## src/rtl/gpredict_ctrl.sv

```systemverilog
// ---------------------------------------------------------------------------
// gpredict_ctrl
// Speculation controller for a gshare global branch predictor.
// Owns the speculative global history register (ghr), forms the PHT read
// index, keeps up to DEPTH in-flight predictions in an in-order queue,
// retires resolutions in order, writes back the updated 2-bit saturating
// counter, repairs the ghr on a mispredict and counts mispredicts.
//
// Optional feature macro: GPREDICT_CTRL_STATS_EN
//   defined   : resolved_count counts every retired branch (saturating)
//   undefined : resolved_count is tied to zero, no counter register exists
//
// Ports
//   clk, reset         rising-edge clock, synchronous active-high reset
//   pred_valid/ready   predict request handshake (ready = queue not full)
//   pred_pc            branch PC of the predict request
//   pred_taken         prediction, combinational from pht_rd_ctr
//   pht_rd_idx/ctr     combinational PHT read port
//   res_valid/taken    in-order resolution of the oldest in-flight branch
//   pht_wr_en/idx/ctr  registered PHT write port
//   flush              1-cycle pulse after a mispredict
//   res_err            1-cycle pulse after a resolution with an empty queue
//   ghr                speculative global history
//   inflight           queue occupancy
//   mispredict_count   saturating mispredict count since reset
//   resolved_count     saturating retired-branch count (see macro above)
// ---------------------------------------------------------------------------
module gpredict_ctrl #(
   parameter int unsigned PC_W  = 8,
   parameter int unsigned GHR_W = 8,
   parameter int unsigned DEPTH = 4
) (
   input  logic                    clk,
   input  logic                    reset,
   input  logic                    pred_valid,
   output logic                    pred_ready,
   input  logic [PC_W-1:0]         pred_pc,
   output logic                    pred_taken,
   output logic [GHR_W-1:0]        pht_rd_idx,
   input  logic [1:0]              pht_rd_ctr,
   input  logic                    res_valid,
   input  logic                    res_taken,
   output logic                    pht_wr_en,
   output logic [GHR_W-1:0]        pht_wr_idx,
   output logic [1:0]              pht_wr_ctr,
   output logic                    flush,
   output logic                    res_err,
   output logic [GHR_W-1:0]        ghr,
   output logic [$clog2(DEPTH):0]  inflight,
   output logic [31:0]             mispredict_count,
   output logic [31:0]             resolved_count
);

   localparam int unsigned PTR_W = $clog2(DEPTH);
   localparam int unsigned CNT_W = PTR_W + 1;
   localparam int unsigned MIN_W = (PC_W < GHR_W) ? PC_W : GHR_W;

   // In-flight queue storage: one entry per predicted, unresolved branch
   logic [GHR_W-1:0] q_idx  [DEPTH];
   logic [1:0]       q_ctr  [DEPTH];
   logic             q_pred [DEPTH];
   logic [GHR_W-1:0] q_ghr  [DEPTH];

   logic [PTR_W-1:0] rd_ptr;
   logic [PTR_W-1:0] wr_ptr;
   logic [CNT_W-1:0] count;

   logic [GHR_W-1:0] pc_ext;
   logic             accept;
   logic             pop;
   logic             push;
   logic             mispredict;
   logic [GHR_W-1:0] head_idx;
   logic [1:0]       head_ctr;
   logic             head_pred;
   logic [GHR_W-1:0] head_ghr;
   logic [1:0]       new_ctr;

   // Index and prediction are pure combinational functions of the request
   assign pc_ext      = GHR_W'(pred_pc[MIN_W-1:0]);
   assign pht_rd_idx  = pc_ext ^ ghr;
   assign pred_taken  = pht_rd_ctr[1];

   // Ready depends on registered occupancy only, so a pop never frees a slot
   // for a same-cycle accept
   assign pred_ready  = (count != CNT_W'(DEPTH));
   assign accept      = pred_valid && pred_ready;
   assign pop         = res_valid && (count != '0);

   assign head_idx    = q_idx[rd_ptr];
   assign head_ctr    = q_ctr[rd_ptr];
   assign head_pred   = q_pred[rd_ptr];
   assign head_ghr    = q_ghr[rd_ptr];

   assign mispredict  = pop && (res_taken != head_pred);
   // A mispredict flushes the queue, so a same-cycle accept is dropped
   assign push        = accept && !mispredict;
   assign inflight    = count;

   // Saturating 2-bit counter update from the predict-time snapshot
   always_comb begin
      new_ctr = head_ctr;
      if (res_taken) begin
         if (head_ctr != 2'd3) new_ctr = head_ctr + 2'd1;
      end else begin
         if (head_ctr != 2'd0) new_ctr = head_ctr - 2'd1;
      end
   end

   // Queue payload: written on push, no reset needed (pointers gate validity)
   always_ff @(posedge clk) begin
      if (!reset && push) begin
         q_idx[wr_ptr]  <= pht_rd_idx;
         q_ctr[wr_ptr]  <= pht_rd_ctr;
         q_pred[wr_ptr] <= pred_taken;
         q_ghr[wr_ptr]  <= ghr;
      end
   end

   // Pointers, occupancy and speculative history
   always_ff @(posedge clk) begin
      if (reset) begin
         rd_ptr <= '0;
         wr_ptr <= '0;
         count  <= '0;
         ghr    <= '0;
      end else if (mispredict) begin
         rd_ptr <= '0;
         wr_ptr <= '0;
         count  <= '0;
         // Repair: history as it was before the bad branch, plus its real outcome
         ghr    <= {head_ghr[GHR_W-2:0], res_taken};
      end else begin
         if (push) begin
            wr_ptr <= wr_ptr + PTR_W'(1);
            ghr    <= {ghr[GHR_W-2:0], pred_taken};
         end
         if (pop) rd_ptr <= rd_ptr + PTR_W'(1);
         if (push && !pop)      count <= count + CNT_W'(1);
         else if (!push && pop) count <= count - CNT_W'(1);
      end
   end

   // Registered PHT write port and status pulses
   always_ff @(posedge clk) begin
      if (reset) begin
         pht_wr_en  <= 1'b0;
         pht_wr_idx <= '0;
         pht_wr_ctr <= '0;
         flush      <= 1'b0;
         res_err    <= 1'b0;
      end else begin
         pht_wr_en  <= pop;
         if (pop) begin
            pht_wr_idx <= head_idx;
            pht_wr_ctr <= new_ctr;
         end
         flush      <= mispredict;
         res_err    <= res_valid && (count == '0);
      end
   end

   // Saturating mispredict counter
   always_ff @(posedge clk) begin
      if (reset) begin
         mispredict_count <= '0;
      end else if (mispredict && (mispredict_count != 32'hFFFF_FFFF)) begin
         mispredict_count <= mispredict_count + 32'd1;
      end
   end

`ifdef GPREDICT_CTRL_STATS_EN
   // Saturating retired-branch counter
   always_ff @(posedge clk) begin
      if (reset) begin
         resolved_count <= '0;
      end else if (pop && (resolved_count != 32'hFFFF_FFFF)) begin
         resolved_count <= resolved_count + 32'd1;
      end
   end
`else
   assign resolved_count = '0;
`endif

endmodule

```

## config.mk

```make
export PLATFORM = asap7
export DESIGN_NAME = gpredict_ctrl
export DESIGN_NICKNAME = d
export VERILOG_FILES = /design/src/rtl/gpredict_ctrl.sv
export SDC_FILE = /design/constraint.sdc
export NUM_CORES = 1
export LEC_CHECK = 0
export BUFFER_PORTS_ARGS = -buffer_cell BUFx2_ASAP7_75t_R
export CORE_AREA = 3 3 19.4 22.9
export CORNER = BC
export CTS_CLUSTER_DIAMETER = 20
export DETAILED_ROUTE_END_ITERATION = 6
export DIE_AREA = 0 0 22.4 25.9
export REMOVE_ABC_BUFFERS = 1
export SYNTH_ARGS = -nofsm -noshare
export SYNTH_HDL_FRONTEND = slang
export SYNTH_SLANG_ARGS = --single-unit
```

## constraint.sdc

```tcl
# times in ps, capacitances in fF
create_clock -name clk -period 230 [get_ports clk]
set_input_delay 46 -clock clk [delete_from_list [all_inputs] [get_ports clk]]
set_output_delay 46 -clock clk [all_outputs]
set_load 0.5 [all_outputs]
```

==> impl_metrics.csv, run 1 <==
group,metric,value,unit
final_layout,fillers,1563,
power,p_leak,76.77,nW
global_route,grt_pass1_vias,6473,
synthesis,syn-instance-count,774,
clock_network,clk_pin_slew_worst_paths,12,ps
die,dieArea,580.2,µm²
timing,setup_violations,0,
die,rows,72,
final_layout,insertedDiodeCount,0,
final_layout,fin_area,113.9,µm²
route,drt-initial-drc-count,114,
route,wl_m2,945,µm
synthesis,synthArstFlopShare,0,%
clock_network,clk_latency,63,ps
synthesis,yosysUniqueCellTypes,34,
place,post-place-ws,-5.373,ps
critical_path,critPathMaxFanout,8,
synthesis,synth_area_per_cell,0.1229,µm²
critical_path,endpoint_kind,"flip-flop",
die,floorplan.initialDensity,29.90,%
route,ant_nets,0,
die,pin_count,113,
synthesis,synth_area,95.09,µm²
critical_path,cp-start-kind,"flip-flop",
power,netSwitchingPower,1.249,mW
die,dieWidth,22.40,µm
timing,slew-limit-headroom,73.58,%
synthesis,ys_seq_elements,130,
critical_path,crit_path_top_delay_cell,"OR4x2",
run,drv_cap,0,
timing,hold_viol_final,0,
route,wl_m3,1087,µm
power,ir_drop,9.479,mV
place,finalWeightedCongestion,0.5171,
clock_network,cts_buffers,17,
clock_network,cts_tree,"done",
place,place_area,107.6,µm²
clock_network,cts_buffer_depth,2,
synthesis,synth_top_cell_by_area,"DFFHQNx1",
critical_path,cp_num_buf_inv,0,
critical_path,required,278,ps
timing,setup_tns,0,ps
critical_path,arrival,274,ps
critical_path,critical_path.top_delay_family,"simple AND/OR/NAND/NOR gates",
timing,slew_viol_final,0,
status,status,"complete, no violations",
timing,layout_min_cycle_time,226.0,ps
power,finalPower,3.973,mW
clock_network,h-tree-depth,4,
power,power.density,34880,mW/mm²
final_layout,areaGrowthSynthToFinish,19.79,%
timing,fmax,4426,MHz
timing,holdWs,5.485,ps
critical_path,critical_path_class,"flip-flop to flip-flop",
global_route,gr-total-overflow,0,
timing,skew,4.245,ps
power,p_int,2.724,mW
route,wl_per_cell,2.246,µm
power,p_seq_share,39.2,%
route,drt-total-wl,2385,µm
place,port_buffers,80,
critical_path,crit_top_cell,"OR4x2",
timing,fin_ws,4.047,ps
synthesis,yosysWarnings,1,
die,die_h,25.90,µm
route,post-route-drc-count,0,
clock_network,root_buffer,"BUFx4",
route,vias,6893,
route,routed_via_density,6.491,
power,pwr-share-clk,24.3,%
synthesis,ys.flop_type,"DFFHQNx1",
global_route,grt_first_pass_wirelength,3569,µm
hold_path,min_path_type,"input pin to flip-flop",
place,place.detailed.hpwl,1806,µm
power,sw_frac_of_total,31.44,%
critical_path,slowest_delay,42,ps
timing,rsz0062_at_grt,"yes",
final_layout,nets,920,
final_layout,drive_above_1_share,38.24,%
clock_network,cts_sinks,130,
route,route.m4.wl,274,µm
timing,period_share,98.24,%
route,drt-pass1-iter-count,4,
critical_path,crit_chain,"OR5x1 > OR4x2 > OR4x2 > OR3x1 > OA21x2 > AOI211x1",
synthesis,synth_area_leaders,"DFFHQNx1, AND3x1, BUFx2",
timing,worstMarginPinSlew,84.54,ps
die,design.core.area,318.1,µm²
synthesis,synth_top_area_share,39.87,%
global_route,track_usage,4.868,%
global_route,grt_max_degree,41,
power,combPwrFrac,36.4,%
synthesis,synth_seq_area_share,39.87,%
==> through the flow <==
stage	std cells	util, %
6_report	1062	35.81
5_1_grt	1062	35.81
4_1_cts	1057	35.59
3_5_place_dp	1025	33.82
3_3_place_gp	1025	33.82
2_1_floorplan	724	-
==> cell usage in the layout, fill, tap and decap left out, types with 11 or more instances in the layout <==
cell type	netlist	layout
BUFx3	3	72
BUFx10	0	16
OA211x2	44	44
BUFx2	76	81
AND3x1	74	74
NOR2x1	15	15
TIELOx1	1	32
AO21x1	59	59
INVx1	111	111
NAND2x1	50	50
OA21x2	50	50
OR3x1	15	15
AOI21x1	40	40
AND2x2	20	20
DFFHQNx1	130	125
OAI21x1	13	13
OR4x1	13	11
==> timing repair <==
action / CTS / global route
gates resized for setup: 2 / 7
setup buffers: 0 / 4
pin swaps: 0 / 9
cloned: 0 / 1
hold buffers: 0 / 0
setup endpoints to repair: 6 / 13
==> sequential cells by signal, indices dropped and copies added (netlist names), named ones only <==
signal / flops
res_err: 1
flush: 1
pht_wr_ctr: 2
inflight: 3
ghr: 8
pht_wr_en: 1
rd_ptr: 2
q_idx: 32
mispredict_count: 32
q_ghr: 28
wr_ptr: 2
q_pred: 4
q_ctr: 4
pht_wr_idx: 8
==> layer usage <==
layer / up-vias / global-route usage [%] / share of wire, %
M4: 60 / 2.987 / 11
M7: - / 0 / 0
M5: 0 / 1.125 / 3.2
M1: 2804 / - / -
M3: 287 / 9.248 / 46
M6: 0 / 0 / 0
M2: 3742 / 10.41 / 40
==> power by group through the flow <==
stage / Sequential (mW) / Combinational, mW / Clock, mW
final: 1.56 / 1.45 / 0.967
after CTS: 1.56 / 1.45 / 0.975
after global placement: 1.59 / 1.44 / 0
after detailed placement: 1.59 / 1.45 / 0
after floorplan: 1.60 / 1.07 / 0
after global routing: 1.58 / 1.54 / 1.00
==> synthesized netlist by cell type, types with 4 or more instances <==
cell      number
OR4x2          4
NOR2x1        15
NAND2x1       50
AOI21x1       40
AND3x1        74
NOR3x1         5
OA21x2        50
DFFHQNx1     130
AND2x2        20
BUFx2         76
AO21x1        59
OA211x2       44
OR4x1         13
OR3x1         15
XNOR2x2        5
OR5x1          5
XOR2x2         8
OAI21x1       13
AOI211x1       5
INVx1        111
OR2x2          6
==> area by class of cell <==
class	instances	area, µm²	area share (%)
clock buffer	24	4.651	4.083
sequential	130	37.98	33.34
tap	144	4.199	3.686
inverter	111	4.855	4.262
tie	32	1.400	1.229
multi-input combinational	451	46.39	40.73
timing repair buffer	162	13.49	11.84
clock inverter	8	0.9477	0.8319
==> worst paths after layout <==
check                                          from                   end  slack (ps)  cells after the start
worst min register to register          q_ghr[3][4]           q_ghr[3][4]          36                      1
worst min-delay path                      res_valid               res_err           5                      2
worst max-delay path            mispredict_count[0]  mispredict_count[25]           4                      6
worst max register to register  mispredict_count[0]  mispredict_count[25]           4                      6
==> kinds of logic after synthesis <==
group | after synthesis | synth area share (%)
xor gates and xnor gates | 13 | 2.193
other | 1 | 0.04600
buffers and inverters | 192 | 11.51
and+or+nand+nor | 219 | 21.31
adders and majority gates | 2 | 0.2760
DFF | 130 | 39.87
AOI/OAI and AO/OA | 217 | 24.79
No activity file was read; power rests on OpenSTA's default activity.
==> inputs of run 2 (changes only) <==
==> constraint.sdc (replaced) <==
# times in ps, capacitances in fF
create_clock -name clk -period 230 [get_ports clk]
set_input_delay 11.5 -clock clk [delete_from_list [all_inputs] [get_ports clk]]
set_output_delay 11.5 -clock clk [all_outputs]
set_load 0.5 [all_outputs]
==> run 2 against run 1 <==
The flow now finishes with violations (setup timing). Final area increased by 4.6%. Global-route usage up 0.084 points. Critical path depth increased by 3. Clock power grew 11%. Via count rose by 4.0%. Total power grew 5.0%. Core utilization rose by 1.7 points.
==> impl_metrics.csv, run 2 (same netlist as run 1, synthesis figures left out) <==
group,metric,value,unit
clock_network,cts_buffers,17,
critical_path,crit_chain,"NAND2x1 > OA211x2 > OA21x2 > BUFx6f > OA31x2 > BUFx3 > NAND2x2 > BUFx3 > AO21x1",
power,power.density,35010,mW/mm²
clock_network,cts_sinks,130,
critical_path,critical_path.top_delay_family,"compound AO/OA/AOI/OAI gates",
final_layout,final_common_cell,"DFFHQNx1",
clock_network,cts_tree,"done",
critical_path,critical_path_class,"flip-flop to flip-flop",
timing,period_share,101.4,%
critical_path,endpoint_kind,"flip-flop",
global_route,track_usage,4.952,%
route,wl_per_cell,2.225,µm
global_route,grt_first_pass_wirelength,3659,µm
final_layout,nets,961,
timing,layout_min_cycle_time,233.2,ps
timing,hold_viol_final,0,
power,p_leak,82.51,nW
global_route,use_m3,9.645,%
route,drt-initial-drc-count,135,
global_route,gr-usage-m2,10.81,%
critical_path,r2r_end,"q_idx[2][0]",
clock_network,root_buffer,"BUFx4",
status,status,"finished with violations",
final_layout,fillers,1594,
timing,slew-limit-headroom,72.37,%
timing,worstMarginPinSlew,88.41,ps
critical_path,crit_top_cell,"BUFx3",
timing,slew_viol_final,0,
final_layout,insertedDiodeCount,0,
final_layout,fin_area,119.2,µm²
die,design.core.area,318.1,µm²
hold_path,whs_endpoint,"q_idx[1][3]",
route,post-route-drc-count,0,
power,ir_drop,9.127,mV
die,rows,72,
timing,fmax,4288,MHz
place,place_area,108.0,µm²
critical_path,cp-start-kind,"flip-flop",
hold_path,hold_path_depth,5,
timing,rsz0062_at_grt,"yes",
critical_path,cp_num_buf_inv,3,
die,dieWidth,22.40,µm
final_layout,final_cell_mix,"DFFHQNx1, INVx1, BUFx2",
hold_path,min_path_type,"input pin to flip-flop",
final_layout,top_regs,"mispredict_count x32, q_idx x32, q_ghr x28",
critical_path,slowest_delay,49,ps
status,violations,"setup timing",
critical_path,crit_path_top_delay_cell,"DFFHQNx2",
die,pin_count,113,
global_route,gr-total-overflow,0,
critical_path,arrival,287,ps
timing,fin_ws,-3.227,ps
die,dieArea,580.2,µm²
place,finalWeightedCongestion,0.5198,
timing,holdWs,3.001,ps
critical_path,r2r_slack,-3,ps
route,vias,7166,
place,place.detailed.hpwl,1822,µm
route,drt-pass1-iter-count,6,
final_layout,drive_above_1_share,40.98,%
global_route,grt_pass1_vias,6494,
global_route,m4_usage,2.683,%
die,die_h,25.90,µm
clock_network,clk_pin_slew_worst_paths,12,ps
route,ant_nets,0,
global_route,grt_busiest_layer,"M2",
timing,skew,3.701,ps
route,route.m4.wl,277,µm
die,floorplan.initialDensity,29.90,%
route,drt-total-wl,2454,µm
route,routed_via_density,6.497,
place,port_buffers,80,
hold_path,min_from,"pred_pc[3]",
timing,setup_violations,27,
critical_path,r2r_cells,9,
route,wl_m2,962,µm
clock_network,h-tree-depth,4,
critical_path,required,283,ps
route,wl_m3,1160,µm
final_layout,areaGrowthSynthToFinish,25.31,%
critical_path,critPathMaxFanout,8,
run,drv_cap,0,
global_route,grt_max_degree,41,
clock_network,clk_latency,62,ps
clock_network,cts_buffer_depth,2,
-- run 2: stage by stage --
step                power [mW]  util (%)  setup TNS, ps  setup WS [ps]  std cells
finish                   4.171     37.46         -33.63         -3.227       1103
global route             4.313     37.46         -289.9         -6.999       1103
CTS                      4.120     36.54         -10.56         -3.701       1087
detailed placement       3.043     33.95         -239.4         -12.82       1029
global placement         3.036     33.95         -154.5         -10.49       1029
floorplan                2.676         -         -14363         -164.5        724
-- run 2: layout make-up --
type	instances	area, µm²	area share (%)
Clock buffer	29	5.817	4.882
Multi-Input combinational cell	451	46.58	39.09
Timing Repair Buffer	203	18.12	15.21
Tap cell	144	4.199	3.524
Sequential cell	130	37.92	31.82
Inverter	111	4.855	4.074
Clock inverter	3	0.2624	0.2202
Tie cell	32	1.400	1.175
-- run 2: metal layers --
| layer | part of all wire [%] | vias up |
|---|---|---|
| M1 | - | 2886 |
| M2 | 39 | 3909 |
| M3 | 47 | 322 |
| M4 | 11 | 47 |
| M5 | 2.1 | 2 |
| M6 | 0.081 | 0 |
| M7 | 0 | - |
-- run 2: repair_timing --
item,in CTS,in global routing
resized for setup,7,35
endpoints found under the setup margin,37,87
cloned,1,6
hold buffers,24,0
endpoints found under the hold margin,56,0
pin swaps,10,22
setup buffers,1,10
-- run 2: worst max path at each step --
stage | from | cells after the start | slack, ps | endpoint
floorplan | flip-flop | 5 | -165 | q_ctr[0][0]
global placement | mispredict_count[3] | 6 | -10 | mispredict_count[29]
detailed placement | mispredict_count[3] | 8 | -13 | mispredict_count[9]
CTS | mispredict_count[4] | 6 | -4 | mispredict_count[23]
global route | flip-flop | 9 | -7 | q_idx[2][0]
finish | flip-flop | 9 | -3 | q_idx[2][0]
-- run 2: worst register-to-register path: cells and delay by family, from the launching register on --
| family | cells | stage delay (ps) |
|---|---|---|
| AOI/OAI and AO/OA | 4 | 100 |
| buffers and inverters | 3 | 56 |
| DFF | 1 | 49 |
| and+or+nand+nor | 2 | 20 |
-- run 2: power by group --
| group | leakage, nW | internal (mW) | switching (mW) |
|---|---|---|---|
| combinational | 56.2 | 0.834 | 0.700 |
| clock | 5.72 | 0.711 | 0.360 |
| sequential | 20.6 | 1.38 | 0.190 |
| total | 82.5 | 2.92 | 1.25 |
==> inputs of run 3 (changes only) <==
--- a/config.mk
+++ b/config.mk
@@ -6,11 +6,13 @@
 export NUM_CORES = 1
 export LEC_CHECK = 0
 export BUFFER_PORTS_ARGS = -buffer_cell BUFx2_ASAP7_75t_R
+export CAP_MARGIN = 20
 export CORE_AREA = 3 3 19.4 22.9
 export CORNER = BC
 export CTS_CLUSTER_DIAMETER = 20
 export DETAILED_ROUTE_END_ITERATION = 6
 export DIE_AREA = 0 0 22.4 25.9
+export RECOVER_POWER = 25
 export REMOVE_ABC_BUFFERS = 1
 export SYNTH_ARGS = -nofsm -noshare
 export SYNTH_HDL_FRONTEND = slang
==> run 3 against run 2 <==
The run still ends with setup timing unresolved. Final cell count unchanged. Clock power hardly changed. Largest power group unchanged. Non-clock buffer count did not move. Global-route usage did not move. Die area unchanged. Critical path type unchanged. First-iteration DRC count fell by 1.5%. Critical path depth did not move. Sequential power about the same.
==> impl_metrics.csv, run 3 (same netlist as run 1, synthesis figures left out) <==
group,metric,value,unit
status,status,"finished with violations",
status,violations,"setup timing",
final_layout,fillers,1595,
place,finalWeightedCongestion,0.5198,
die,die_h,25.90,µm
global_route,use_m3,9.645,%
final_layout,nets,961,
power,p_int,2.920,mW
clock_network,cts_sinks,130,
final_layout,multi_input_area,46.58,µm²
final_layout,fin_util,37.46,%
timing,slew_viol_final,0,
clock_network,cts_buffer_depth,2,
die,pin_count,113,
route,drt-total-wl,2454,µm
timing,rsz0062_at_grt,"yes",
final_layout,drive_above_1_share,40.98,%
final_layout,insertedDiodeCount,0,
place,placedCellCount,1029,
global_route,grt_pass1_vias,6494,
final_layout,stdcell_count,1103,
critical_path,crit_top_cell,"BUFx3",
critical_path,required,283,ps
timing,fmax,4295,MHz
route,drt-pass1-iter-count,6,
timing,worstMarginPinSlew,87.16,ps
final_layout,areaGrowthSynthToFinish,25.30,%
route,drt-initial-drc-count,133,
global_route,grt_max_degree,41,
critical_path,endpoint_kind,"flip-flop",
final_layout,final_cell_mix,"DFFHQNx1, INVx1, BUFx2",
critical_path,crit_chain,"NAND2x1 > OA211x2 > OA21x2 > BUFx6f > OA31x2 > BUFx3 > NAND2x2 > BUFx3 > AO21x1",
route,ant_nets,0,
place,place.detailed.hpwl,1822,µm
critical_path,cp-start-kind,"flip-flop",
timing,layout_min_cycle_time,232.8,ps
timing,skew,3.806,ps
power,p_leak,82.46,nW
clock_network,cts_buffers,17,
hold_path,min_path_type,"input pin to flip-flop",
critical_path,arrival,286,ps
timing,fin_ws,-2.816,ps
timing,setup_violations,27,
die,dieArea,580.2,µm²
die,rows,72,
power,combPwrFrac,36.8,%
clock_network,clk_pin_slew_worst_paths,12,ps
final_layout,top_regs,"mispredict_count x32, q_idx x32, q_ghr x28",
place,port_buffers,80,
timing,slew-limit-headroom,72.76,%
clock_network,h-tree-depth,4,
clock_network,root_buffer,"BUFx4",
global_route,gr-usage-m2,10.81,%
power,pwr-share-clk,25.7,%
power,finalPower,4.170,mW
critical_path,critical_path_class,"flip-flop to flip-flop",
power,p_seq_share,37.6,%
critical_path,critPathMaxFanout,8,
power,power.density,35000,mW/mm²
final_layout,final_common_cell,"DFFHQNx1",
critical_path,slowest_delay,49,ps
clock_network,clk_latency,62,ps
global_route,track_usage,4.952,%
global_route,grt_busiest_layer,"M2",
timing,hold_viol_final,0,
timing,period_share,101.2,%
die,design.core.area,318.1,µm²
final_layout,seqCellArea,37.92,µm²
route,routed_via_density,6.503,
global_route,m4_usage,2.683,%
critical_path,crit_path_top_delay_cell,"DFFHQNx2",
place,post-place-ws,-12.82,ps
run,drv_cap,0,
route,post-route-drc-count,0,
power,netSwitchingPower,1.250,mW
die,dieWidth,22.40,µm
route,vias,7173,
die,floorplan.initialDensity,29.90,%
route,wl_per_cell,2.225,µm
global_route,grt_first_pass_wirelength,3659,µm
global_route,gr-total-overflow,0,
power,sw_frac_of_total,29.97,%
power,ir_drop,9.126,mV
clock_network,cts_tree,"done",
run 3: repair_timing:
item	in CTS	in global routing
gates resized for setup	7	35
cloned	1	6
setup buffers	1	10
setup endpoints to repair	37	87
hold buffers	24	0
hold endpoints to repair	56	0
pin swaps	10	22
run 3: through the flow:
stage | TNS (ps) | instance area (µm²) | hold WS, ps
floorplan | -14363 | 90.35 | 6.234
global placement | -154.5 | 108.0 | 34.75
detailed placement | -239.4 | 108.0 | 34.87
CTS | -10.56 | 116.2 | 0.3757
global route | -289.9 | 119.1 | 1.291
finish | -31.23 | 119.1 | 3.152
run 3: worst max-delay path, delay by kind of cell, from the launching register on:
kind | cells | cell delay, ps
buffers and inverters | 3 | 53
AO/OA/AOI/OAI | 4 | 98
flip-flops | 1 | 49
AND/OR/NAND/NOR | 2 | 19
run 3: path summary, 6_finish.rpt:
kind / from / end / slack (ps) / depth (start not counted)
worst max register to register: flip-flop / q_idx[2][0] / -3 / 9
worst min register to register: q_ghr[1][6] / q_ghr[1][6] / 36 / 1
worst min-delay path: pred_pc[3] / q_idx[1][3] / 3 / 5
worst max-delay path: flip-flop / q_idx[2][0] / -3 / 9
run 3: cell type report:
type | instances | share of cell area (%)
clock buffer | 29 | 4.883
clock inverter | 3 | 0.2203
inverter | 111 | 4.075
multi-input combinational | 451 | 39.10
sequential | 130 | 31.83
tap | 144 | 3.524
tie | 32 | 1.175
timing repair buffer | 203 | 15.20
run 3: per-layer routing:
metal  routed length [µm]  part of all wire [%]  vias to the layer above
M6                      0                     0                        0
M1                      -                     -                     2886
M5                     54                   2.2                        0
M2                    961                    39                     3910
M7                      0                     0                        -
M3                   1158                    47                      325
M4                    280                    11                       52
run 3: power by group through the flow:
stage / combinational [mW] / clock (mW) / sequential [mW]
finish: 1.53 / 1.07 / 1.57
global route: 1.62 / 1.11 / 1.58
CTS: 1.47 / 1.08 / 1.57
detailed placement: 1.45 / 0 / 1.60
global placement: 1.44 / 0 / 1.59
floorplan: 1.07 / 0 / 1.60
